$ cat config.mk
export PLATFORM = ihp-sg13g2
export DESIGN_NAME = calc_seq
export DESIGN_NICKNAME = d
export VERILOG_FILES = /design/src/rtl/calc_seq.sv
export SDC_FILE = /design/constraint.sdc
export NUM_CORES = 1
export LEC_CHECK = 0
export BUFFER_PORTS_ARGS = -buffer_cell sg13g2_buf_4
export CAP_MARGIN = 5
export CORE_MARGIN = 20
export CORE_UTILIZATION = 55
export CTS_CLUSTER_SIZE = 6
export DETAILED_ROUTE_END_ITERATION = 8
export PLACE_DENSITY = 0.88
export SETUP_SLACK_MARGIN = 0.1
export SYNTH_ARGS = -nofsm -noshare
export SYNTH_HDL_FRONTEND = slang
export SYNTH_SLANG_ARGS = --single-unit
$ cat constraint.sdc
create_clock -name clk -period 2.5 [get_ports clk]
set_input_delay 0.125 -clock clk [delete_from_list [all_inputs] [get_ports clk]]
set_output_delay 0.125 -clock clk [all_outputs]
set_load 0.005 [all_outputs]
$ cat src/rtl/calc_seq.sv
// Token sequencer for the 4-bit calculator: turns operand/operator tokens into
// held register writes, then waits for calc_done and returns the result register.
module calc_seq #(
    parameter int HOLD_CYC     = 3,
    parameter int GAP_CYC      = 3,
    parameter int DONE_TIMEOUT = 15
) (
    input  logic       clk,
    input  logic       rst_n,
    // Token handshake: a token transfers on a cycle where tok_valid && tok_ready.
    input  logic       tok_valid,
    output logic       tok_ready,
    input  logic [1:0] tok_kind,
    input  logic [7:0] tok_data,
    output logic       res_valid,
    output logic [7:0] res_data,
    output logic       err,
    output logic       expr_open,
    output logic       calc_write_vld,
    output logic       calc_read_en,
    output logic [6:0] calc_addr,
    output logic [7:0] calc_data_w,
    input  logic [7:0] calc_data_r,
    input  logic       calc_done
);

    localparam int CNT_MAX = (HOLD_CYC > GAP_CYC) ? HOLD_CYC : GAP_CYC;
    localparam int CNT_W   = $clog2(CNT_MAX + 1);
    localparam int TO_W    = $clog2(DONE_TIMEOUT + 1);

    localparam logic [1:0] KIND_OPND = 2'd0;
    localparam logic [1:0] KIND_ADD  = 2'd1;
    localparam logic [1:0] KIND_SUB  = 2'd2;
    localparam logic [1:0] KIND_END  = 2'd3;

    localparam logic [6:0] ADDR_OPND = 7'h01;
    localparam logic [6:0] ADDR_OP   = 7'h02;
    localparam logic [6:0] ADDR_RES  = 7'h04;

    typedef enum logic [2:0] {
        S_IDLE,
        S_DRIVE,
        S_SETTLE,
        S_WAIT_DONE,
        S_READ,
        S_CAPTURE
    } state_e;

    state_e            state_q, state_d;
    logic [CNT_W-1:0]  cnt_q, cnt_d;
    logic [TO_W-1:0]   to_cnt_q, to_cnt_d;
    logic              expect_opnd_q, expect_opnd_d;
    logic              is_end_q, is_end_d;
    logic              expr_open_q, expr_open_d;
    logic              write_vld_q, write_vld_d;
    logic              read_en_q, read_en_d;
    logic              res_valid_q, res_valid_d;
    logic              err_q, err_d;
    logic [6:0]        addr_q, addr_d;
    logic [7:0]        data_w_q, data_w_d;
    logic [7:0]        res_data_q, res_data_d;
    logic              tok_ok;

    assign tok_ready      = (state_q == S_IDLE) && rst_n;
    assign res_valid      = res_valid_q;
    assign res_data       = res_data_q;
    assign err            = err_q;
    assign expr_open      = expr_open_q;
    assign calc_write_vld = write_vld_q;
    assign calc_read_en   = read_en_q;
    assign calc_addr      = addr_q;
    assign calc_data_w    = data_w_q;

    always_ff @(posedge clk) begin
        if (!rst_n) begin
            state_q       <= S_IDLE;
            cnt_q         <= '0;
            to_cnt_q      <= '0;
            expect_opnd_q <= 1'b1;
            is_end_q      <= 1'b0;
            expr_open_q   <= 1'b0;
            write_vld_q   <= 1'b0;
            read_en_q     <= 1'b0;
            res_valid_q   <= 1'b0;
            err_q         <= 1'b0;
            addr_q        <= '0;
            data_w_q      <= '0;
            res_data_q    <= '0;
        end else begin
            state_q       <= state_d;
            cnt_q         <= cnt_d;
            to_cnt_q      <= to_cnt_d;
            expect_opnd_q <= expect_opnd_d;
            is_end_q      <= is_end_d;
            expr_open_q   <= expr_open_d;
            write_vld_q   <= write_vld_d;
            read_en_q     <= read_en_d;
            res_valid_q   <= res_valid_d;
            err_q         <= err_d;
            addr_q        <= addr_d;
            data_w_q      <= data_w_d;
            res_data_q    <= res_data_d;
        end
    end

    always_comb begin
        state_d       = state_q;
        cnt_d         = cnt_q;
        to_cnt_d      = to_cnt_q;
        expect_opnd_d = expect_opnd_q;
        is_end_d      = is_end_q;
        expr_open_d   = expr_open_q;
        write_vld_d   = 1'b0;
        read_en_d     = 1'b0;
        res_valid_d   = 1'b0;
        err_d         = 1'b0;
        addr_d        = addr_q;
        data_w_d      = data_w_q;
        res_data_d    = res_data_q;
        tok_ok        = ((tok_kind == KIND_OPND) == expect_opnd_q);

        case (state_q)
            S_IDLE: begin
                if (tok_valid) begin
                    // A token that breaks the operand/operator alternation is
                    // swallowed without touching the calculator.
                    if (!tok_ok) begin
                        err_d = 1'b1;
                    end else begin
                        state_d       = S_DRIVE;
                        write_vld_d   = 1'b1;
                        cnt_d         = CNT_W'(HOLD_CYC - 1);
                        is_end_d      = (tok_kind == KIND_END);
                        expect_opnd_d = (tok_kind == KIND_ADD) || (tok_kind == KIND_SUB);
                        case (tok_kind)
                            KIND_OPND: begin
                                addr_d      = ADDR_OPND;
                                data_w_d    = tok_data;
                                expr_open_d = 1'b1;
                            end
                            KIND_ADD: begin
                                addr_d   = ADDR_OP;
                                data_w_d = 8'h10;
                            end
                            KIND_SUB: begin
                                addr_d   = ADDR_OP;
                                data_w_d = 8'h20;
                            end
                            default: begin
                                addr_d      = ADDR_OP;
                                data_w_d    = 8'h30;
                                expr_open_d = 1'b0;
                            end
                        endcase
                    end
                end
            end
            S_DRIVE: begin
                if (cnt_q == '0) begin
                    state_d = S_SETTLE;
                    cnt_d   = CNT_W'(GAP_CYC - 1);
                end else begin
                    write_vld_d = 1'b1;
                    cnt_d       = cnt_q - 1'b1;
                end
            end
            S_SETTLE: begin
                if (cnt_q == '0) begin
                    if (is_end_q) begin
                        state_d  = S_WAIT_DONE;
                        to_cnt_d = '0;
                    end else begin
                        state_d = S_IDLE;
                    end
                end else begin
                    cnt_d = cnt_q - 1'b1;
                end
            end
            S_WAIT_DONE: begin
                if (calc_done) begin
                    state_d   = S_READ;
                    read_en_d = 1'b1;
                    addr_d    = ADDR_RES;
                end else if (to_cnt_q == TO_W'(DONE_TIMEOUT)) begin
                    // Abandon the expression so the requester can start over.
                    state_d       = S_IDLE;
                    err_d         = 1'b1;
                    expect_opnd_d = 1'b1;
                end else begin
                    to_cnt_d = to_cnt_q + 1'b1;
                end
            end
            S_READ: begin
                state_d = S_CAPTURE;
            end
            S_CAPTURE: begin
                state_d       = S_IDLE;
                res_data_d    = calc_data_r;
                res_valid_d   = 1'b1;
                expect_opnd_d = 1'b1;
            end
            default: begin
                state_d = S_IDLE;
            end
        endcase
    end

endmodule

==> Word level (Yosys, flattened, before mapping) <==
Cells that the tools add are included.
{ "totals": {"elab_cells": 96, "output_inout_bits": 29, "ff_bits": 39} }
{ "classes": {"bitwise": 1, "muxes": 41, "n_eq_ne": 21, "n_reduce_logical": 18, "addsub": 2} }
{ "ops": {"columns": ["operator", "count"], "rows": [
  ["one-hot mux 8 bit (3 select lines)", 1],
  ["2-to-1 mux 7 bit", 3],
  ["!= test 2 bit, second input constant", 10],
  ["2-to-1 mux 3 bit", 6],
  ["2-to-1 mux 4 bit", 4],
  ["one-hot mux 3 bit (5 select lines)", 1],
  ["AND reduction 5 bit", 3],
  ["one-hot mux 7 bit (2 select lines)", 1],
  ["2-to-1 mux 1 bit", 13],
  ["2-to-1 mux 2 bit", 6],
  ["AND reduction 4 bit", 3],
  ["one-hot mux 4 bit (2 select lines)", 1],
  ["== test 3 x 2 -> 1 bit, second input constant", 2],
  ["== test 3 bit, second input constant", 2],
  ["one-hot mux 1 bit (2 select lines)", 3],
  ["one-hot mux 2 bit (3 select lines)", 1],
  ["nonzero test 3 bit", 2],
  ["adder 4 x 1 -> 4 bit, second input constant", 1],
  ["== test 2 bit, second input constant", 2],
  ["== test 4 bit, second input constant", 1],
  ["zero test 2 bit", 2],
  ["nonzero test 2 bit", 2],
  ["== test 3 x 1 -> 1 bit, second input constant", 1],
  ["zero test 3 bit", 1],
  ["other kinds (11)", 11]
]} }

==> Logic depth before layout (Yosys ltp) <==
Gate-level depths: netlist of run 1.
{ "logic_depth": {"ltp_word": 5, "mapped_depth": 7, "depth_no_buf": 5} }

==> Worst setup path after synthesis of run 1 <==
Ideal clock, no wire load.
{ "synth_timing": {"kind": "register -> register", "start": "register state_q[1]", "end": "register to_cnt_q[3]", "period_less_slack_ps": 974, "arrival_ps": 851, "setup_ps": 124, "t_required_ps": 2376, "path_buffers": 1, "path_slack_ps": 1526, "stages_incl_launch_ff": 7, "cell_sequence": "dfrbpq_1 -> buf_8 -> nand3b_1 -> nor2_2 -> a22oi_1 -> a221oi_1 -> nor2_1"} }
{ "synth_via": {"elab_chain_len": 3} }
{ "synth_lines": {"columns": ["item", "line", "source"], "rows": [
  ["from (decl)", "49", "state_e state_q, state_d;"],
  ["from (signal assigned)", "90", "state_q <= state_d;"],
  ["== test 3 x 2 -> 1 bit", "122", "case (state_q)"],
  ["!= test 2 bit (no source line) / nonzero test 2 bit (equally long branches)", null, null],
  ["AND reduction 5 bit (no source line)", null, null],
  ["to (signal assigned)", "92", "to_cnt_q <= to_cnt_d;"],
  ["to (decl)", "51", "logic [TO_W-1:0] to_cnt_q, to_cnt_d;"]
]} }
Several ways; a longest one is shown, not always the timed one.
A chain may end at the register's enable or synchronous reset.

==> Worst setup path in the final report of run 1 <==
{ "layout_timing": {"start": "register state_q[0]", "end": "register data_w_q[2] (netlist: calc_data_w[2])"} }
{ "layout_via": {"elab_chain_len": 2} }
{ "layout_lines": {"columns": ["item", "line", "source"], "rows": [
  ["zero test 3 bit", "122", null],
  ["AND reduction 3 bit (no source line)", null, null],
  ["to (signal assigned)", "101", "data_w_q <= data_w_d;"],
  ["to (decl)", "60", "logic [7:0] data_w_q, data_w_d;"]
]} }
Every way passes these cells.

==> impl_metrics.json, run 1 <==
{
  "combPwrFrac_pct": 9.6,
  "crit_path_frequent_cell": "buf_1",
  "dp_cells": 296,
  "post_cts_resized": 0,
  "grt_pass1_wl_um": 10600,
  "tightest_slew_ns": 0.279,
  "min_period_ns": 1.38,
  "drive_gt1_share_pct": 19.0,
  "clock_latency_ns": 0.22,
  "power.switching_mw": 0.197,
  "n_antenna_cell": 0,
  "gp_congestion": 0.520,
  "crit_start": "state_q[0]",
  "highest_layer": "Metal4",
  "wl_metal2_um": 3560,
  "r2r_cells": 8,
  "die_area_um2": 13800,
  "path_max_fanout": 8,
  "die_x_um": 118,
  "routed_via_density": 5.32,
  "syn_area_um2": 3310,
  "internal_power_mw": 0.973,
  "yosysMostFrequentCell": "dfrbpq_1",
  "numClockSinks": 35,
  "setup_tns_ns": 0,
  "pwr-share-seq_pct": 67.4,
  "antenna_found_initial": 0,
  "worst_setup_path_end_kind": "flop",
  "synth_cell_types": 29,
  "cts_root_buf": "buf_4",
  "wl_per_cell_um": 21.3,
  "hpwl_um": 5240,
  "yosysTopAreaCell": "dfrbpq_1",
  "worstPathArrival_ns": 1.46,
  "swShare_pct": 16.8,
  "synth-seq-cells": 35,
  "synth_ff_type": "dfrbpq_1",
  "power_density_nw_per_um2": 267,
  "critPathLaunchType": "flop",
  "layoutNonFillerInstCount": 310,
  "avgSynthCellArea_um2": 15.5,
  "p_clk_share_pct": 23.0,
  "fillCellCount": 251,
  "tap_cells": 0,
  "dpl_worst_slack_ns": 1.16,
  "cts_buffers": 9,
  "crit_type": "reg2reg",
  "rsz0062_at_grt": "false",
  "cts_post_setup_buffers_inserted": 0,
  "yosys-top-cells-count": "35 x dfrbpq_1, 23 x nand2_1, 20 x a21oi_1",
  "slew_violations": 0,
  "design_area_um2": 4380,
  "drtIter0Drc": 96,
  "core_area_um2": 5550,
  "drc": 0,
  "synth_seq_area_share_pct": 51.8,
  "worstHoldPathType": "in2reg",
  "r2r-end": "calc_data_w[2]",
  "cts.clk_slew.worst_paths_ns": 0.04,
  "synthCells": 214,
  "yosysWarnings": 1,
  "fp-row-count": 19,
  "synthTopCellsByArea": "dfrbpq_1 52%, a21oi_1 5.5%, nand2_1 5.0%, o21ai_1 4.9%, nand3_1 3.8%",
  "via_count": 1649,
  "start_util_pct": 59.7,
  "cpPeakStageDelay_ns": 0.20,
  "required_ns": 2.58,
  "period_share_pct": 55.1,
  "p_leak_nw": 98.3,
  "hold_path_depth": 3,
  "synth_top_area_share_pct": 51.8,
  "clock.fmax_mhz": 726,
  "hold_violations": 0,
  "rr_startpoint": "state_q[0]",
  "detail-route-antenna-nets": 0,
  "dr_wl_metal3_um": 2790,
  "reg2reg_slack_ns": 1.12,
  "crit_slowest_cell": "dfrbpq_1",
  "worst_slack_ns": 1.12,
  "irDropWorstVdd_mv": 1.76,
  "grt-ovfl-total": 0,
  "maxCapViolCount": 0,
  "drt_pre_antenna_iters": 4,
  "grt_max_degree": 9,
  "grt_use_total_pct": 7.03,
  "wl_metal4_um": 260,
  "port_buffers": 46,
  "status": "completed",
  "fin_skew_ns": 0.00681,
  "final_nets": 329,
  "hp-start": "tok_data[3]",
  "max_slew_margin_pct": 88.9,
  "drv_fanout": 0,
  "ctsLongestPathBuffers": 2,
  "setup_violations": 0,
  "cts_hold_buf": 0,
  "holdPathEnd": "calc_data_w[3]",
  "ioPinCount": 51,
  "die_y_um": 118,
  "cts_tree": "done",
  "routed_wl_um": 6610,
  "area_growth_pct": 32.2,
  "h-tree-depth": 3,
  "path_cells": "buf_1, buf_1, nor2_1, and2_1, nand2_2, buf_1, nand2_2, o21ai_1",
  "grt_pass1_vias": 1683,
  "placed_cell_area_um2": 4220
}
-- state kept, by name, summed over array words and instances, names as in the netlist, 2 cells and up --
| name | flops |
|---|---|
| state_q | 3 |
| to_cnt_q | 4 |
| calc_data_w | 8 |
| cnt_q | 2 |
| calc_addr | 3 |
| res_data | 8 |
-- stage by stage --
step,hold WS [ns],power (mW),util (%)
CTS,0.0576,1.18,78.9
floorplan,0.221,0.858,-
global route,0.0553,1.21,78.9
finish,0.0687,1.17,78.9
detailed placement,0.286,0.909,76.0
global placement,0.284,0.907,76.0
-- power by group through the flow --
stage	sequential, mW	clock [mW]	combinational [mW]
after floorplan	0.795	0	0.0624
after global placement	0.798	0	0.109
after detailed placement	0.798	0	0.111
after CTS	0.789	0.277	0.111
after global routing	0.790	0.296	0.126
final	0.789	0.269	0.112
-- cell families (layout without fill, tap and decap cells) --
family	Yosys count	after routing	share of synthesized area [%]
DFF	35	35	51.8
and+or+nand+nor	105	105	28.1
buffers and inverters	25	84	5.53
muxes	2	2	1.10
other	2	39	0.438
AOI/OAI and AO/OA	45	45	13.0
-- metal layers --
metal,vias up,track usage [%]
Metal1,900,-
Metal3,39,10.1
Metal2,710,19.2
Metal5,-,0
Metal4,0,0.0685
-- cell type report --
| class | count | area, um^2 | share of cell area, % |
|---|---|---|---|
| Tie cell | 39 | 283 | 6.46 |
| Clock inverter | 5 | 27.2 | 0.622 |
| Timing Repair Buffer | 60 | 769 | 17.6 |
| Sequential cell | 35 | 1710 | 39.2 |
| Clock buffer | 9 | 131 | 2.98 |
| Multi-Input combinational cell | 152 | 1400 | 32.0 |
| Inverter | 10 | 54.4 | 1.24 |
-- how the worst max path moves through the flow --
stage / endpoint / slack, ns / depth (start not counted)
floorplan: to_cnt_q[3] / 1.53 / 6
global placement: calc_data_w[7] / 1.18 / 8
detailed placement: calc_data_w[2] / 1.16 / 8
CTS: calc_data_w[1] / 1.14 / 8
global route: calc_data_w[2] / 0.97 / 8
finish: calc_data_w[2] / 1.12 / 8
-- critical path: cells and delay by family, from the launching register on --
family	cells	cell delay (ns)
AOI/OAI and AO/OA	1	0.11
buffers and inverters	3	0.49
and+or+nand+nor	4	0.44
DFF	1	0.20
-- placed cells by master, fill, tap and decap left out, drive strengths merged --
cell type   n
or2         2
and4        1
a21oi      20
tiehi      35
nand2      25
nand3      14
nor2b      10
nand4       3
o21ai      18
or3         1
nor4        2
buf        69
dfrbpq     35
nand3b      3
and2        5
and3        1
nor2       17
nor3        9
mux2        2
a221oi      3
nand2b     12
tielo       4
a22oi       4
inv        15
(Power assumes the default switching activity.)
==> run 2, diff against run 1 <==
- CORE_UTILIZATION: 55 -> 48
- PLACE_DENSITY: 0.88 -> 0.82
- clock period: 2.5 -> 1.2 ns (I/O delays scaled with it)
==> run 2 against run 1 <==
Clock power up 110%. Critical path depth down 3. Fmax up 29%. Critical path type unchanged. Highest routed layer unchanged.
==> impl_metrics.json, run 2 (synthesis results as in run 1) <==
{
  "status": "completed",
  "ctsLongestPathBuffers": 2,
  "placed_cell_area_um2": 4240,
  "die_y_um": 123,
  "rr_startpoint": "state_q[0]",
  "grt_use_total_pct": 6.77,
  "fillCellCount": 318,
  "final_cell_mix": "57 x buf_4, 35 x tiehi, 32 x dfrbpq_1, 23 x nand2_1",
  "drc": 0,
  "crit_type": "reg2reg",
  "grt_pass1_vias": 1767,
  "power_density_nw_per_um2": 530,
  "p_leak_nw": 148,
  "cts.clk_slew.worst_paths_ns": 0.04,
  "antenna_found_initial": 0,
  "setup_violations": 0,
  "routed_wl_um": 7340,
  "design_area_um2": 4700,
  "critPathCapture": "to_cnt_q[3]",
  "drtIter0Drc": 67,
  "cts_tree": "done",
  "crit_slowest_cell": "dfrbpq_1",
  "dp_cells": 299,
  "port_buffers": 46,
  "worst_slack_ns": 0.135,
  "drive_gt1_share_pct": 21.6,
  "r2r-end": "to_cnt_q[3]",
  "ioPinCount": 51,
  "clock_latency_ns": 0.22,
  "final_nets": 353,
  "period_share_pct": 88.8,
  "irDropWorstVdd_mv": 4.66,
  "routed_via_density": 5.33,
  "core_area_um2": 6550,
  "hold_ws_ns": 0.0154,
  "die_x_um": 123,
  "reg2reg_slack_ns": 0.13,
  "rsz0062_at_grt": "true",
  "path_max_fanout": 7,
  "regArea_um2": 1720,
  "tap_cells": 0,
  "h-tree-depth": 3,
  "setup_tns_ns": 0,
  "cpPeakStageDelay_ns": 0.24,
  "worst_setup_path_end_kind": "flop",
  "area_growth_pct": 41.9,
  "die_area_um2": 15100,
  "fp-row-count": 21,
  "critPathLaunchType": "flop",
  "cpLargestDelayFamily": "compound AO/OA/AOI/OAI gates",
  "wl_per_cell_um": 22.0,
  "path_cells": "nand3b_1, nor2_2, a22oi_1, a221oi_1, nor2_1",
  "hpwl_um": 5370,
  "tightest_slew_ns": 0.177,
  "gp_congestion": 0.521,
  "grt-ovfl-total": 0,
  "max_slew_margin_pct": 92.9,
  "fin_skew_ns": 0.00312,
  "cp_num_cells": 5,
  "drv_fanout": 0,
  "via_count": 1781,
  "finalPower_mw": 2.49,
  "hold_violations": 0,
  "cts_root_buf": "buf_4",
  "grt_max_degree": 9,
  "crit_start": "state_q[0]",
  "maxCapViolCount": 0,
  "slew_violations": 0,
  "drt_pre_antenna_iters": 4,
  "min_period_ns": 1.07,
  "layoutNonFillerInstCount": 334,
  "multi_input_area_um2": 1410,
  "cts_buffers": 9,
  "detail-route-antenna-nets": 0,
  "worstHoldPathType": "in2reg",
  "crit_buf_inv": 0,
  "start_util_pct": 50.5,
  "clock.fmax_mhz": 939,
  "grt_pass1_wl_um": 11300,
  "dpl_worst_slack_ns": 0.0734,
  "numClockSinks": 35,
  "hold_path_depth": 3,
  "worstPathArrival_ns": 1.17,
  "mostFrequentLayoutCell": "buf_4",
  "final_core_util_pct": 71.7,
  "n_antenna_cell": 0,
  "r2r_cells": 5,
  "required_ns": 1.31
}
run 2: worst register-to-register path, stage delays in order, from the launching register on:
cell      delay [ns]
dfrbpq_1        0.24
nand3b_1        0.16
nor2_2          0.13
a22oi_1         0.15
a221oi_1        0.21
nor2_1          0.06
run 2: report_power, final:
part	internal [mW]	switching, mW
combinational	0.144	0.125
clock	0.287	0.287
sequential	1.62	0.0224
total	2.05	0.435
run 2: cell type report:
cell class                 count  share of cell area, %
clock buffer                   9                   2.78
multi-input combinational    152                   30.0
timing repair buffer          84                   22.9
clock inverter                 5                  0.579
tie                           39                   6.02
inverter                      10                   1.16
sequential                    35                   36.6
run 2: repair_timing:
| action | CTS | global route |
|---|---|---|
| cloned | 0 | 0 |
| endpoints found under the hold margin | 6 | 4 |
| hold buffers | 6 | 4 |
| setup buffers | 1 | 10 |
| pin swaps | 2 | 7 |
| gates resized for setup | 2 | 9 |
| setup endpoints to repair | 2 | 19 |
run 2: how the worst min path moves through the flow:
stage | start | endpoint | slack [ns]
floorplan | tok_data[0] | calc_data_w[0] | 0.16
CTS | calc_data_r[0] | res_data[0] | 0.007
global placement | tok_data[3] | calc_data_w[3] | 0.22
global route | calc_data_r[2] | res_data[2] | 0.004
detailed placement | tok_data[7] | calc_data_w[7] | 0.22
finish | calc_data_r[3] | res_data[3] | 0.02
run 2: layer usage:
metal	wire [um]	global-route usage (%)	up-vias
Metal5	0	0	-
Metal4	194	0	0
Metal3	2930	9.76	41
Metal2	4220	18.4	787
Metal1	-	-	953
